--- config.mk ---
export PLATFORM = asap7
export DESIGN_NAME = mips_multiciclo_control_fsm
export DESIGN_NICKNAME = d
export VERILOG_FILES = /design/src/rtl/mips_ctrl_pkg.sv /design/src/rtl/mips_ctrl_out_decode.sv /design/src/rtl/mips_multiciclo_control_fsm.sv
export SDC_FILE = /design/constraint.sdc
export NUM_CORES = 1
export LEC_CHECK = 0
export ABC_CLOCK_PERIOD_IN_PS = 330
export BUFFER_PORTS_ARGS = -buffer_cell BUFx3_ASAP7_75t_R
export CORE_MARGIN = 1
export CORE_UTILIZATION = 50
export CORNER = TC
export DETAILED_ROUTE_END_ITERATION = 10
export PLACE_DENSITY = 0.89
export SLEW_MARGIN = 40
export SYNTH_ARGS = -nofsm -noshare
export SYNTH_HDL_FRONTEND = slang
export SYNTH_SLANG_ARGS = --single-unit
--- constraint.sdc ---
# times in ps, capacitances in fF
create_clock -name clk -period 330 [get_ports clk]
set_input_delay 49.5 -clock clk [delete_from_list [all_inputs] [get_ports clk]]
set_output_delay 49.5 -clock clk [all_outputs]
set_load 1 [all_outputs]
--- src/rtl/mips_ctrl_pkg.sv ---
// ---------------------------------------------------------------------------
// mips_ctrl_pkg : shared states, opcodes and alu_op codes of the MIPS control
// Revision: 1.0
// ---------------------------------------------------------------------------
`default_nettype none

package mips_ctrl_pkg;

  localparam int OPC_W = 6;
  localparam int ALU_W = 3;

  typedef enum logic [3:0] {
    ST_IDLE      = 4'd0,
    ST_FETCH     = 4'd1,
    ST_DECODE    = 4'd2,
    ST_MEM_ADDR  = 4'd3,
    ST_MEM_READ  = 4'd4,
    ST_MEM_WB    = 4'd5,
    ST_MEM_WRITE = 4'd6,
    ST_R_EXEC    = 4'd7,
    ST_R_WB      = 4'd8,
    ST_BRANCH    = 4'd9,
    ST_JUMP      = 4'd10,
    ST_I_EXEC    = 4'd11,
    ST_I_WB      = 4'd12,
    ST_TRAP      = 4'd15
  } state_t;

  localparam logic [OPC_W-1:0] OP_RTYPE = 6'b000000;
  localparam logic [OPC_W-1:0] OP_LW    = 6'b100011;
  localparam logic [OPC_W-1:0] OP_SW    = 6'b101011;
  localparam logic [OPC_W-1:0] OP_BEQ   = 6'b000100;
  localparam logic [OPC_W-1:0] OP_J     = 6'b000010;
  localparam logic [OPC_W-1:0] OP_ADDI  = 6'b001000;
  localparam logic [OPC_W-1:0] OP_ANDI  = 6'b001100;
  localparam logic [OPC_W-1:0] OP_ORI   = 6'b001101;
  localparam logic [OPC_W-1:0] OP_SLTI  = 6'b001010;

  localparam logic [ALU_W-1:0] ALUOP_ADD   = 3'b000;
  localparam logic [ALU_W-1:0] ALUOP_SUB   = 3'b001;
  localparam logic [ALU_W-1:0] ALUOP_FUNCT = 3'b010;
  localparam logic [ALU_W-1:0] ALUOP_OR    = 3'b011;
  localparam logic [ALU_W-1:0] ALUOP_SLT   = 3'b100;
  localparam logic [ALU_W-1:0] ALUOP_AND   = 3'b101;

  typedef struct packed {
    logic             pc_write;
    logic             pc_write_cond;
    logic             i_or_d;
    logic             mem_read;
    logic             mem_write;
    logic             ir_write;
    logic             mem_to_reg;
    logic             reg_dst;
    logic             reg_write;
    logic             alu_src_a;
    logic [1:0]       alu_src_b;
    logic [1:0]       pc_source;
    logic [ALU_W-1:0] alu_op;
    logic             illegal_op;
  } ctrl_t;

  function automatic logic [ALU_W-1:0] imm_alu_op(input logic [OPC_W-1:0] op);
    case (op)
      OP_ANDI: imm_alu_op = ALUOP_AND;
      OP_ORI:  imm_alu_op = ALUOP_OR;
      OP_SLTI: imm_alu_op = ALUOP_SLT;
      default: imm_alu_op = ALUOP_ADD;
    endcase
  endfunction

endpackage

`default_nettype wire

--- src/rtl/mips_ctrl_out_decode.sv ---
// ---------------------------------------------------------------------------
// mips_ctrl_out_decode : state -> datapath control decoder (Moore, plus the
// mem_ready-qualified FETCH loads)
// Revision: 1.0
// ---------------------------------------------------------------------------
`default_nettype none

module mips_ctrl_out_decode
  import mips_ctrl_pkg::*;
(
  input  state_t           state,
  input  logic             mem_ready,
  input  logic [OPC_W-1:0] op_latched,
  output ctrl_t            ctrl
);

  always_comb begin
    ctrl = '0;
    case (state)
      ST_FETCH: begin
        ctrl.mem_read  = 1'b1;
        ctrl.alu_src_b = 2'b01;
        ctrl.ir_write  = mem_ready;
        ctrl.pc_write  = mem_ready;
      end
      ST_DECODE: begin
        ctrl.alu_src_b = 2'b11;
      end
      ST_MEM_ADDR: begin
        ctrl.alu_src_a = 1'b1;
        ctrl.alu_src_b = 2'b10;
      end
      ST_MEM_READ: begin
        ctrl.mem_read = 1'b1;
        ctrl.i_or_d   = 1'b1;
      end
      ST_MEM_WB: begin
        ctrl.reg_write  = 1'b1;
        ctrl.mem_to_reg = 1'b1;
      end
      ST_MEM_WRITE: begin
        ctrl.mem_write = 1'b1;
        ctrl.i_or_d    = 1'b1;
      end
      ST_R_EXEC: begin
        ctrl.alu_src_a = 1'b1;
        ctrl.alu_op    = ALUOP_FUNCT;
      end
      ST_R_WB: begin
        ctrl.reg_write = 1'b1;
        ctrl.reg_dst   = 1'b1;
      end
      ST_BRANCH: begin
        // PC load is gated by the ALU zero flag inside the datapath
        ctrl.alu_src_a     = 1'b1;
        ctrl.alu_op        = ALUOP_SUB;
        ctrl.pc_write_cond = 1'b1;
        ctrl.pc_source     = 2'b01;
      end
      ST_JUMP: begin
        ctrl.pc_write  = 1'b1;
        ctrl.pc_source = 2'b10;
      end
      ST_I_EXEC: begin
        ctrl.alu_src_a = 1'b1;
        ctrl.alu_src_b = 2'b10;
        ctrl.alu_op    = imm_alu_op(op_latched);
      end
      ST_I_WB: begin
        ctrl.reg_write = 1'b1;
      end
      ST_TRAP: begin
        ctrl.illegal_op = 1'b1;
      end
      default: ;
    endcase
  end

endmodule

`default_nettype wire

--- src/rtl/mips_multiciclo_control_fsm.sv ---
// ---------------------------------------------------------------------------
// mips_multiciclo_control_fsm : multicycle MIPS main control FSM
// Revision: 1.0
// ---------------------------------------------------------------------------
`default_nettype none

module mips_multiciclo_control_fsm
  import mips_ctrl_pkg::*;
#(
  parameter int OPCODE_W = 6,
  parameter int ALUOP_W  = 3
) (
  input  logic                clk,
  input  logic                reset_n,
  input  logic [OPCODE_W-1:0] opcode,
  input  logic                zero,
  input  logic                mem_ready,
  output logic                pc_write,
  output logic                pc_write_cond,
  output logic                i_or_d,
  output logic                mem_read,
  output logic                mem_write,
  output logic                ir_write,
  output logic                mem_to_reg,
  output logic                reg_dst,
  output logic                reg_write,
  output logic                alu_src_a,
  output logic [1:0]          alu_src_b,
  output logic [1:0]          pc_source,
  output logic [ALUOP_W-1:0]  alu_op,
  output logic [3:0]          state_o,
  output logic                illegal_op
);

  state_t              state_q, state_d;
  logic [OPCODE_W-1:0] op_q, op_d;
  ctrl_t               ctrl;

  always_ff @(posedge clk or negedge reset_n) begin
    if (!reset_n) begin
      state_q <= ST_IDLE;
      op_q    <= '0;
    end else begin
      state_q <= state_d;
      op_q    <= op_d;
    end
  end

  // Opcode captured on DECODE exit keeps later-state decode stable
  always_comb begin
    op_d = op_q;
    if (state_q == ST_DECODE) op_d = opcode;
  end

  always_comb begin
    state_d = state_q;
    case (state_q)
      ST_IDLE:      state_d = ST_FETCH;
      ST_FETCH:     if (mem_ready) state_d = ST_DECODE;
      ST_DECODE: begin
        case (opcode)
          OP_RTYPE:                          state_d = ST_R_EXEC;
          OP_LW, OP_SW:                      state_d = ST_MEM_ADDR;
          OP_BEQ:                            state_d = ST_BRANCH;
          OP_J:                              state_d = ST_JUMP;
          OP_ADDI, OP_ANDI, OP_ORI, OP_SLTI: state_d = ST_I_EXEC;
          default:                           state_d = ST_TRAP;
        endcase
      end
      ST_MEM_ADDR:  state_d = (op_q == OP_LW) ? ST_MEM_READ : ST_MEM_WRITE;
      ST_MEM_READ:  if (mem_ready) state_d = ST_MEM_WB;
      ST_MEM_WB:    state_d = ST_FETCH;
      ST_MEM_WRITE: if (mem_ready) state_d = ST_FETCH;
      ST_R_EXEC:    state_d = ST_R_WB;
      ST_R_WB:      state_d = ST_FETCH;
      ST_BRANCH:    state_d = ST_FETCH;
      ST_JUMP:      state_d = ST_FETCH;
      ST_I_EXEC:    state_d = ST_I_WB;
      ST_I_WB:      state_d = ST_FETCH;
      ST_TRAP:      state_d = ST_TRAP;
      default:      state_d = ST_TRAP;
    endcase
  end

  mips_ctrl_out_decode u_out_decode (
    .state      (state_q),
    .mem_ready  (mem_ready),
    .op_latched (op_q),
    .ctrl       (ctrl)
  );

  assign pc_write      = ctrl.pc_write;
  assign pc_write_cond = ctrl.pc_write_cond;
  assign i_or_d        = ctrl.i_or_d;
  assign mem_read      = ctrl.mem_read;
  assign mem_write     = ctrl.mem_write;
  assign ir_write      = ctrl.ir_write;
  assign mem_to_reg    = ctrl.mem_to_reg;
  assign reg_dst       = ctrl.reg_dst;
  assign reg_write     = ctrl.reg_write;
  assign alu_src_a     = ctrl.alu_src_a;
  assign alu_src_b     = ctrl.alu_src_b;
  assign pc_source     = ctrl.pc_source;
  assign alu_op        = ctrl.alu_op;
  assign illegal_op    = ctrl.illegal_op;
  assign state_o       = state_q;

endmodule

`default_nettype wire

--- asap7_excerpts/config.mk ---
# From asap7/config.mk (excerpt)
# The design's config.mk overrides what is set with ?=.
export DONT_USE_CELLS          = *x1p*_ASAP7* *xp*_ASAP7*
export DONT_USE_CELLS          += SDF* ICG*
export IO_PLACER_H             ?= M4
export IO_PLACER_V             ?= M5
export PLACE_DENSITY ?= 0.60
export MIN_ROUTING_LAYER       ?= M2
export MIN_CLK_ROUTING_LAYER   ?= M4
export MAX_ROUTING_LAYER       ?= M7
--- asap7_excerpts/tech.lef ---
# From asap7/lef/asap7_tech_1x_201209.lef (excerpt)
LAYER M1
  TYPE ROUTING ;
  DIRECTION VERTICAL ;
  PITCH 0.036 ;
  WIDTH 0.018 ;
END M1
LAYER M2
  TYPE ROUTING ;
  DIRECTION HORIZONTAL ;
  WIDTH 0.018 ;
  PITCH 0.045 0.036 ;
END M2
LAYER M3
  TYPE ROUTING ;
  DIRECTION VERTICAL ;
  PITCH 0.036 ;
  WIDTH 0.018 ;
END M3
LAYER M4
  TYPE ROUTING ;
  DIRECTION HORIZONTAL ;
  PITCH 0.048 ;
  WIDTH 0.024 ;
END M4
LAYER M5
  TYPE ROUTING ;
  DIRECTION VERTICAL ;
  PITCH 0.048 ;
  WIDTH 0.024 ;
END M5
LAYER M6
  TYPE ROUTING ;
  DIRECTION HORIZONTAL ;
  PITCH 0.064 ;
  WIDTH 0.032 ;
END M6
LAYER M7
  TYPE ROUTING ;
  DIRECTION VERTICAL ;
  PITCH 0.064 ;
  WIDTH 0.032 ;
  TYPE ROUTING ;
  DIRECTION VERTICAL ;
END M7
# From asap7/lef/asap7sc7p5t_28_R_1x_220121a.lef (excerpt)
SITE asap7sc7p5t
  CLASS CORE ;
  SIZE 0.054 BY 0.270 ;
END asap7sc7p5t
--- asap7_excerpts/setRC.tcl ---
# From asap7/setRC.tcl (excerpt)
# kohm/um and fF/um, for estimates until the routed wires are extracted.
set_layer_rc -layer M2 -resistance 4.62311E-02 -capacitance 1.84542E-01
set_layer_rc -layer M3 -resistance 3.63251E-02 -capacitance 1.53955E-01
set_layer_rc -layer M4 -resistance 2.03083E-02 -capacitance 1.89434E-01
set_layer_rc -layer M5 -resistance 1.93005E-02 -capacitance 1.71593E-01
set_layer_rc -layer M6 -resistance 1.18619E-02 -capacitance 1.76146E-01
set_layer_rc -layer M7 -resistance 1.25311E-02 -capacitance 1.47030E-01
set_wire_rc -signal -resistance 3.23151E-02 -capacitance 1.73323E-01
set_wire_rc -clock -resistance 5.13971E-02 -capacitance 1.44549E-01
--- asap7_excerpts/cells.lib ---
/* An excerpt, not the whole library; the values are those that the flow read. It holds, for a
   selection of cell families, the type with the most instances after synthesis (run 1). It also
   covers part of the worst setup path after layout (run 1). Delay tables are given for some arcs of
   that path, cut to the rows and columns near its slews and loads. Of an arc's conditions, only
   those that set its delay on the path are kept. Further tables are examples, with their first few
   index points only. Units and nominal conditions, the same in each file, are given once. Other
   cells, attributes and tables are omitted. */
/* asap7/lib/NLDM/asap7sc7p5t_AO_RVT_TT_nldm_211120.lib.gz */
library (asap7sc7p5t_AO_RVT_TT_nldm_211120) {
  delay_model : table_lookup;
  capacitive_load_unit (1,ff);
  leakage_power_unit : "1pW";
  time_unit : "1ps";
  voltage_unit : "1V";
  nom_temperature : 25;
  nom_voltage : 0.7;
  operating_conditions (PVT_0P7V_25C) {
    process : 1;
    temperature : 25;
    voltage : 0.7;
  }
  lu_table_template (delay_template_7x7_x1) {
    variable_1 : input_net_transition;
    variable_2 : total_output_net_capacitance;
  }
  cell (AO21x1_ASAP7_75t_R) {
    area : 0.08748;
    leakage_power () {
      value : 121.333;
    }
    pin (Y) {
      direction : output;
      function : "(A1 * A2) + (B)";
    }
    pin (A1) {
      direction : input;
      capacitance : 0.556025;
    }
    pin (A2) {
      direction : input;
      capacitance : 0.57002;
    }
    pin (B) {
      direction : input;
      capacitance : 0.570737;
    }
  }
  cell (AO32x2_ASAP7_75t_R) {
    area : 0.13122;
    pin (Y) {
      direction : output;
      function : "(A1 * A2 * A3) + (B1 * B2)";
      timing () {
        related_pin : "B1";
        timing_sense : positive_unate;
        timing_type : combinational;
        when : "(A1 * A2 * !A3 * B2)";
        cell_rise (delay_template_7x7_x1) {
          index_1 ("10, 20");
          index_2 ("1.44, 2.88");
          values ( \
            "29.8177, 34.1495", \
            "32.9062, 37.3414" \
          );
        }
      }
    }
    pin (A1) {
      direction : input;
      capacitance : 0.508399;
    }
    pin (A2) {
      direction : input;
      capacitance : 0.416656;
    }
    pin (A3) {
      direction : input;
      capacitance : 0.463995;
    }
    pin (B1) {
      direction : input;
      capacitance : 0.444464;
    }
    pin (B2) {
      direction : input;
      capacitance : 0.401344;
    }
  }
}
/* asap7/lib/NLDM/asap7sc7p5t_INVBUF_RVT_TT_nldm_220122.lib.gz */
library (asap7sc7p5t_INVBUF_RVT_TT_nldm_211120) {
  lu_table_template (delay_template_7x7_x1) {
    variable_1 : input_net_transition;
    variable_2 : total_output_net_capacitance;
  }
  cell (BUFx3_ASAP7_75t_R) {
    area : 0.08748;
    pin (Y) {
      direction : output;
      function : "A";
      timing () {
        related_pin : "A";
        timing_sense : positive_unate;
        timing_type : combinational;
        cell_rise (delay_template_7x7_x1) {
          index_1 ("5, 10, 20");
          index_2 ("1.44, 2.88, 5.76");
          values ( \
            "15.3359, 17.743, 21.9643", \
            "17.108, 19.5031, 23.7218", \
            "20.3993, 22.7706, 26.961" \
          );
        }
      }
    }
    pin (A) {
      direction : input;
      capacitance : 0.62959;
    }
  }
  cell (INVx1_ASAP7_75t_R) {
    area : 0.04374;
    leakage_power () {
      value : 51.1588;
    }
    pin (Y) {
      direction : output;
      function : "!A";
    }
    pin (A) {
      direction : input;
      capacitance : 0.619928;
    }
  }
  cell (INVx6_ASAP7_75t_R) {
    area : 0.11664;
    pin (Y) {
      direction : output;
      function : "!A";
      timing () {
        related_pin : "A";
        timing_sense : negative_unate;
        timing_type : combinational;
        cell_rise (delay_template_7x7_x1) {
          index_1 ("40, 80, 160");
          index_2 ("5.76, 11.52");
          values ( \
            "17.0422, 23.2415", \
            "22.972, 31.4833", \
            "30.9407, 42.7202" \
          );
        }
      }
    }
    pin (A) {
      direction : input;
      capacitance : 3.48244;
    }
  }
}
/* asap7/lib/NLDM/asap7sc7p5t_OA_RVT_TT_nldm_211120.lib.gz */
library (asap7sc7p5t_OA_RVT_TT_nldm_211120) {
  cell (OA21x2_ASAP7_75t_R) {
    area : 0.10206;
    leakage_power () {
      value : 177.822;
    }
    pin (Y) {
      direction : output;
      function : "(A1 * B) + (A2 * B)";
    }
    pin (A1) {
      direction : input;
      capacitance : 0.554684;
    }
    pin (A2) {
      direction : input;
      capacitance : 0.584891;
    }
    pin (B) {
      direction : input;
      capacitance : 0.572654;
    }
  }
}
/* asap7/lib/NLDM/asap7sc7p5t_SEQ_RVT_TT_nldm_220123.lib */
library (asap7sc7p5t_SEQ_RVT_TT_nldm_220123) {
  lu_table_template (delay_template_7x7) {
    variable_1 : input_net_transition;
    variable_2 : total_output_net_capacitance;
  }
  power_lut_template (passive_power_template_7x1) {
    variable_1 : input_transition_time;
  }
  cell (DFFASRHQNx1_ASAP7_75t_R) {
    area : 0.37908;
    leakage_power () {
      value : 288.555;
    }
    pin (QN) {
      direction : output;
      function : "IQN";
      timing () {
        related_pin : "CLK";
        timing_sense : non_unate;
        timing_type : rising_edge;
        cell_fall (delay_template_7x7) {
          index_1 ("10, 20, 40");
          index_2 ("2.88, 5.76");
          values ( \
            "68.9454, 82.3745", \
            "72.3062, 85.7377", \
            "77.9739, 91.4094" \
          );
        }
      }
    }
    pin (CLK) {
      direction : input;
      capacitance : 0.462899;
      internal_power () {
        when : "(!D * !RESETN * !SETN * !QN)";
        rise_power (passive_power_template_7x1) {
          index_1 ("5, 10");
          values ( \
            "0.267014, 0.264108" \
          );
        }
      }
    }
    pin (D) {
      direction : input;
      capacitance : 0.561679;
    }
    pin (RESETN) {
      direction : input;
      capacitance : 0.73979;
    }
    pin (SETN) {
      direction : input;
      capacitance : 1.07945;
    }
    ff (IQN,IQNN) {
      clear : "!SETN";
      clocked_on : "CLK";
      next_state : "!D";
      preset : "!RESETN";
    }
  }
}
/* asap7/lib/NLDM/asap7sc7p5t_SIMPLE_RVT_TT_nldm_211120.lib.gz */
library (asap7sc7p5t_SIMPLE_RVT_TT_nldm_211120) {
  lu_table_template (delay_template_7x7_x1) {
    variable_1 : input_net_transition;
    variable_2 : total_output_net_capacitance;
  }
  cell (AND2x2_ASAP7_75t_R) {
    area : 0.08748;
    leakage_power () {
      value : 149.786;
    }
    pin (Y) {
      direction : output;
      function : "(A * B)";
    }
    pin (A) {
      direction : input;
      capacitance : 0.483326;
    }
    pin (B) {
      direction : input;
      capacitance : 0.526322;
    }
  }
  cell (AND2x4_ASAP7_75t_R) {
    area : 0.1458;
    pin (Y) {
      direction : output;
      function : "(A * B)";
      timing () {
        related_pin : "A";
        timing_sense : positive_unate;
        timing_type : combinational;
        cell_rise (delay_template_7x7_x1) {
          index_1 ("5, 10, 20");
          index_2 ("2.88, 5.76");
          values ( \
            "19.0612, 22.6542", \
            "20.2724, 23.8726", \
            "22.5396, 26.1256" \
          );
        }
      }
    }
    pin (A) {
      direction : input;
      capacitance : 1.02282;
    }
    pin (B) {
      direction : input;
      capacitance : 0.986417;
    }
  }
}
## Cells and area after synthesis (run 1), for the excerpt's cell types

Cells by type:

| library cell | number | area of all instances (µm²) |
|---|---|---|
| AND2x2 | 15 | 1.312 |
| OA21x2 | 11 | 1.123 |
| DFFASRHQNx1 | 10 | 3.791 |
| INVx1 | 9 | 0.394 |
| AO21x1 | 8 | 0.700 |
| BUFx3 | 2 | 0.175 |
| AND2x4 | 1 | 0.146 |
| AO32x2 | 1 | 0.131 |
| INVx6 | 1 | 0.117 |
| types not in the excerpt (19) | 55 | 5.395 |
| all cells | 113 | 13.282 |

## Slew, load and delay along the final worst setup path (run 1)

Loads are pin plus wire capacitance. Wire resistance can move a delay away from a plain table lookup.

| start of the path | value |
|---|---|
| kind | register to output |
| launch clock arrival | 37.9 ps |

Arc by arc:

| library cell | arc | edges | input wire delay (ps) | input transition (ps) | output load (fF) | cell delay (ps) |
|---|---|---|---|---|---|---|
| DFFASRHQNx1 | CLK->QN | rise->fall | 0.0 | 17.0 | 4.25 | 77.5 |
| INVx6 | A->Y | fall->rise | 0.4 | 49.0 | 2.41 | 14.4 |
| AND2x4 | A->Y | rise->rise | 0.2 | 15.8 | 3.42 | 22.2 |
| AND5x1 | D->Y | rise->rise | 0.3 | 13.3 | 1.17 | 43.1 |
| AND3x1 | C->Y | rise->rise | 0.1 | 20.1 | 1.13 | 28.1 |
| AO32x2 | B1->Y | rise->rise | 0.1 | 16.7 | 0.78 | 29.9 |
| BUFx3 | A->Y | rise->rise | 0.1 | 12.7 | 1.19 | 17.5 |

| end of the path | value |
|---|---|
| arrival | 271.7 ps |
| required time | 280.5 ps |
| slack | 8.8 ps |

==> flow_summary_export.csv, run 1 <==
group,metric,value,unit
drt,first_iter_violations,26,
floorplan,die_x,7.15,um
drt,vias,1180,
setup_path,critPathMaxFanout,5,
final_layout,drive_gt1_share,50.0,%
setup_path,path_delay_family,"simple AND/OR/NAND/NOR gates",
sta,fin_crit,321,ps
synth,avgSynthCellArea,0.118,um2
grt,grt_pass1_wl,479,um
sta,min_period_over_period,97.3,%
setup_path,max_stage_delay,77,ps
sta,finalClockSkew,2.10,ps
synth,synthCells,113,
hold_path,hp-class,"primary input to asynchronous set/reset pin",
synth,ys_types,28,
place,dpl.hpwl,242,um
grt,grt_usage,7.17,%
setup_path,cp_cell_sequence,"INVx6 > AND2x4 > AND5x1 > AND3x1 > AO32x2 > BUFx3",
grt,grt-ovfl-total,0,
cts,clk_latency,38,ps
place,io_buffers,30,
floorplan,start_util,53.8,%
setup_path,startpoint_type,"flip-flop",
floorplan,fp-row-count,18,
final_layout,antenna_cells,0,
final_layout,final_common_cell,"BUFx3",
floorplan,die_h,7.15,um
sta,setup_viol,0,
setup_path,cp_num_buf_inv,2,
drt,dr.pass1.iters,4,
sta,slew_headroom,80.3,%
synth,syn_area,13.3,um2
setup_path,path_class,"flip-flop to primary output",
place,dp_cells,186,
grt,first_global_vias,1112,
final_layout,final_cell_mix,"BUFx3, AND2x2, OA21x2",
cts,clockRootBuffer,"BUFx2",
cts,clkTransAtPathRegs,17,ps
cts,clock-sinks,10,
setup_path,slowest_stage,"DFFASRHQNx1",
drt,remaining_drc_errors,0,
cts,cts_tree,"done",
power_and_ir_drop,p_per_area,20500,nW/um2
final_layout,syn2layout_area_growth,32.2,%
synth,synth_seq_cells,10,
final_layout,final_cells,190,
setup_path,worstPathRequired,281,ps
drt,ant_nets,0,
setup_path,cp.arrival,272,ps
synth,ys_warn_count,1,
sta,tightestPinTransition,63.1,ps
floorplan,dieArea,51.2,um2
sta,max_clock_freq,3110,MHz
drt,top_layer,"M5",
final_layout,final_nets,166,
floorplan,io-pin-count,32,
sta,slew_violations,0,
setup_path,cp-end-kind,"primary output",
place,gp_congestion,0.480,
sta,finalSetupTns,0,ps
setup_path,r2r_slack,68,ps
power_and_ir_drop,vdd_drop_max,7.60,mV
sta,rsz0062_at_grt,"no",
floorplan,core_area,24.7,um2
synth,yosysSeqAreaShare,28.5,%
drt,wl_m2,98,um
sta,finalHoldViolCount,0,
cts,numCtsBuffers,3,
drt,viasPerCell,6.21,
drt,dr_wl_m4,36,um
cts,htree_levels,1,
cts,clk_path_buf_depth,2,
drt,dr_wl_m3,149,um
grt,grt_max_degree,15,
drt,wirelength,297,um
drt,wl_per_cell,1.56,um
power_and_ir_drop,p_leak,15.0,nW
run_status,outcome,"finished, final reports clean",
job,max-cap-violations,0,
synthesized netlist by cell type:
master / n / area [um2]
OR3x1: 8 / 0.700
XOR2x2: 2 / 0.321
OAI21x1: 3 / 0.350
AO21x1: 8 / 0.700
AO32x2: 1 / 0.131
INVx6: 1 / 0.117
AO32x1: 1 / 0.117
BUFx2: 4 / 0.292
INVx1: 9 / 0.394
TIEHIx1: 1 / 0.0437
AND3x1: 10 / 0.875
AND5x1: 1 / 0.117
AND2x2: 15 / 1.31
OR4x1: 3 / 0.306
AND2x4: 1 / 0.146
DFFASRHQNx1: 10 / 3.79
INVx2: 2 / 0.117
OA21x2: 11 / 1.12
NAND2x1: 7 / 0.612
OA22x2: 1 / 0.146
NOR2x1: 2 / 0.175
AO211x2: 1 / 0.233
AND4x1: 2 / 0.204
OAI22x1: 2 / 0.292
OR2x2: 3 / 0.262
BUFx3: 2 / 0.175
AOI21x1: 1 / 0.117
OR5x1: 1 / 0.117
metrics by stage:
step	hold slack [ps]	utilization [%]	setup WS (ps)	cell area (um2)	power [mW]
floorplan	28.3	-	55.9	13.7	0.269
global placement	46.7	69.9	48.9	17.2	0.332
detailed placement	46.8	69.9	46.1	17.2	0.338
CTS	3.86	70.7	2.51	17.5	0.357
global route	2.23	71.2	0.722	17.6	0.373
finish	3.62	71.2	8.77	17.6	0.361
routing by layer:
| layer | vias to the layer above | global-route usage [%] |
|---|---|---|
| M7 | - | 0 |
| M3 | 100 | 15.2 |
| M5 | 0 | 2.62 |
| M6 | 0 | 0 |
| M2 | 600 | 15.3 |
| M4 | 17 | 1.74 |
| M1 | 463 | - |
worst paths after layout:
check / depth (start not counted) / to / start
min reg2reg: 2 / op_q[5]$_DFFE_PN0P_ / op_q[5]$_DFFE_PN0P_
max in group asynchronous: 1 / state_o[2]$_DFFE_PN0P_ / reset_n
max: 6 / alu_op[1] / state_o[3]$_DFFE_PN0P_
min in group clk: 2 / op_q[4]$_DFFE_PN0P_ / opcode[4]
min: 1 / op_q[3]$_DFFE_PN0P_ / reset_n
max reg2reg: 6 / state_o[2]$_DFFE_PN0P_ / state_o[3]$_DFFE_PN0P_
layout make-up:
cell class | instances | area (um2)
clock buffer | 3 | 0.219
fill | 127 | 7.12
inverter | 12 | 0.627
multi-input combinational | 84 | 8.37
sequential | 10 | 3.79
tap | 36 | 1.05
tie | 10 | 0.437
timing repair buffer | 35 | 3.06
cells by family after synthesis:
kind of cell	Yosys count	synth area share (%)
buffers and inverters	18	8.23
flip-flops	10	28.5
other	1	0.329
XOR/XNOR	2	2.41
AND/OR/NAND/NOR	53	36.3
AO/OA/AOI/OAI	29	24.1
state kept, by name, summed over array words and instances (netlist names):
signal and flops:
state_o 4, op_q 6
repair_timing:
| item | CTS | global route |
|---|---|---|
| resized for setup | 0 | 1 |
| hold buffers | 0 | 0 |
| setup buffers | 0 | 1 |
| endpoints found under the setup margin | 0 | 2 |
where the power goes:
| part | leakage [nW] | internal (mW) | switching (mW) |
|---|---|---|---|
| sequential | 1.72 | 0.0606 | 0.0141 |
| clock | 0.205 | 0.00934 | 0.0105 |
| combinational | 13.0 | 0.141 | 0.125 |
Note: power is estimated with default switching activity, not from simulation.
==> inputs of run 2 (changes only) <==
- CELL_PAD_IN_SITES_DETAIL_PLACEMENT: unset -> 0
- CELL_PAD_IN_SITES_GLOBAL_PLACEMENT: unset -> 1
- CORE_UTILIZATION: 50 -> 39
- PLACE_DENSITY: 0.89 -> 0.92
==> flow_summary_export.csv, run 2 (synthesized netlist as in run 1, its figures left out) <==
group,metric,value,unit
final_layout,drive_gt1_share,50.3,%
grt,grt-ovfl-total,0,
sta,tightestPinTransition,64.4,ps
final_layout,antenna_cells,0,
drt,wl_m2,99,um
floorplan,start_util,40.5,%
cts,clk_latency,38,ps
drt,wl_per_cell,1.43,um
sta,setup_viol,0,
drt,vias,1179,
floorplan,dieArea,61.4,um2
sta,hold-worst-slack,3.56,ps
drt,viasPerCell,5.98,
drt,ant_nets,0,
cts,clock-sinks,10,
place,io_buffers,30,
sta,slew_violations,0,
drt,dr_wl_m3,136,um
sta,fin_crit,321,ps
cts,clkTransAtPathRegs,17,ps
power_and_ir_drop,vdd_drop_max,9.34,mV
drt,wirelength,281,um
drt,remaining_drc_errors,0,
setup_path,startpoint_type,"flip-flop",
place,dpl.hpwl,230,um
drt,dr.pass1.iters,2,
final_layout,final_cell_mix,"BUFx3, AND2x2, OA21x2",
setup_path,cp.arrival,271,ps
drt,dr_wl_m4,33,um
place,gp_congestion,0.474,
power_and_ir_drop,p_per_area,20200,nW/um2
sta,finalHoldViolCount,0,
final_layout,layout.area.seq,3.79,um2
drt,first_iter_violations,4,
sta,rsz0062_at_grt,"no",
sta,finalSetupTns,0,ps
cts,clockRootBuffer,"BUFx2",
job,max-cap-violations,0,
final_layout,syn2layout_area_growth,34.1,%
grt,grt_max_degree,15,
grt,grt_pass1_wl,457,um
final_layout,fill_cells,179,
setup_path,slowest_stage,"DFFASRHQNx1",
final_layout,largest-register,"op_q",
cts,hold_buffers,0,
sta,min_period_over_period,97.2,%
setup_path,path_delay_family,"simple AND/OR/NAND/NOR gates",
place,dp_cells,192,
cts,htree_levels,1,
final_layout,multi_input_area,8.37,um2
final_layout,largest_reg_flops,6,
cts,numCtsBuffers,3,
floorplan,die_x,7.84,um
sta,finalClockSkew,1.98,ps
grt,grt_usage,5.83,%
setup_path,critPathMaxFanout,5,
cts,clk_path_buf_depth,2,
setup_path,r2r_slack,69,ps
sta,max_clock_freq,3120,MHz
grt,first_global_vias,1076,
setup_path,cp-end-kind,"primary output",
cts,cts_tree,"done",
final_layout,final_cells,197,
hold_path,hp-class,"primary input to asynchronous set/reset pin",
setup_path,worstPathRequired,281,ps
power_and_ir_drop,p_leak,15.1,nW
final_layout,final_common_cell,"BUFx3",
final_layout,final_nets,167,
floorplan,io-pin-count,32,
setup_path,cp_num_buf_inv,2,
setup_path,path_class,"flip-flop to primary output",
floorplan,die_h,7.84,um
floorplan,core_area,32.8,um2
setup_path,max_stage_delay,77,ps
run_status,outcome,"finished, final reports clean",
setup_path,cp_cell_sequence,"INVx6 > AND2x4 > AND5x1 > AND3x1 > AO32x2 > BUFx3",
sta,slew_headroom,79.9,%
floorplan,fp-row-count,21,
-- run 2: cell count changes in the layout (fill, tap and decap cells not counted) --
cell and delta:
BUFx3 +1
-- run 2: layer usage --
| layer | track usage (%) | vias to the layer above | share of wire, % |
|---|---|---|---|
| M7 | 0 | - | 0 |
| M6 | 0 | 0 | 0 |
| M5 | 2.81 | 0 | 4.3 |
| M4 | 1.32 | 16 | 12 |
| M3 | 11.9 | 88 | 48 |
| M2 | 12.5 | 610 | 35 |
| M1 | - | 465 | - |
-- run 2: final timing paths --
path	start	to	cells after the start
max	state_o[3]$_DFFE_PN0P_	alu_op[1]	6
min	reset_n	op_q[3]$_DFFE_PN0P_	1
max reg2reg	state_o[3]$_DFFE_PN0P_	state_o[2]$_DFFE_PN0P_	6
min reg2reg	op_q[5]$_DFFE_PN0P_	op_q[5]$_DFFE_PN0P_	2
max in group asynchronous	reset_n	state_o[2]$_DFFE_PN0P_	1
min in group clk	opcode[4]	op_q[4]$_DFFE_PN0P_	2
-- run 2: per-stage QoR --
stage / power (mW) / worst slack [ps] / utilization [%] / instance area (um2)
after CTS: 0.356 / 2.91 / 53.8 / 17.6
after global placement: 0.334 / 47.9 / 53.1 / 17.4
after floorplan: 0.269 / 55.9 / - / 13.7
after global routing: 0.375 / 0.445 / 54.4 / 17.8
final: 0.361 / 9.34 / 54.4 / 17.8
after detailed placement: 0.337 / 46.8 / 53.1 / 17.4
-- run 2: timing repair --
item,in CTS,in global routing
endpoints found under the setup margin,0,2
endpoints found under the hold margin,0,0
setup buffers,0,2
gates resized for setup,0,1
-- run 2: final cells by class --
type | instances | share of cell area (%)
Tie cell | 10 | 2.45
Tap cell | 42 | 6.87
Timing Repair Buffer | 36 | 17.7
Sequential cell | 10 | 21.3
Clock buffer | 3 | 1.23
Inverter | 12 | 3.52
Multi-Input combinational cell | 84 | 47.0
-- run 2: where the power goes --
group	total [mW]	switching, mW	internal [mW]
Sequential	0.0750	0.0144	0.0606
Combinational	0.266	0.123	0.143
Clock	0.0198	0.0104	0.00933
Total	0.361	0.147	0.213
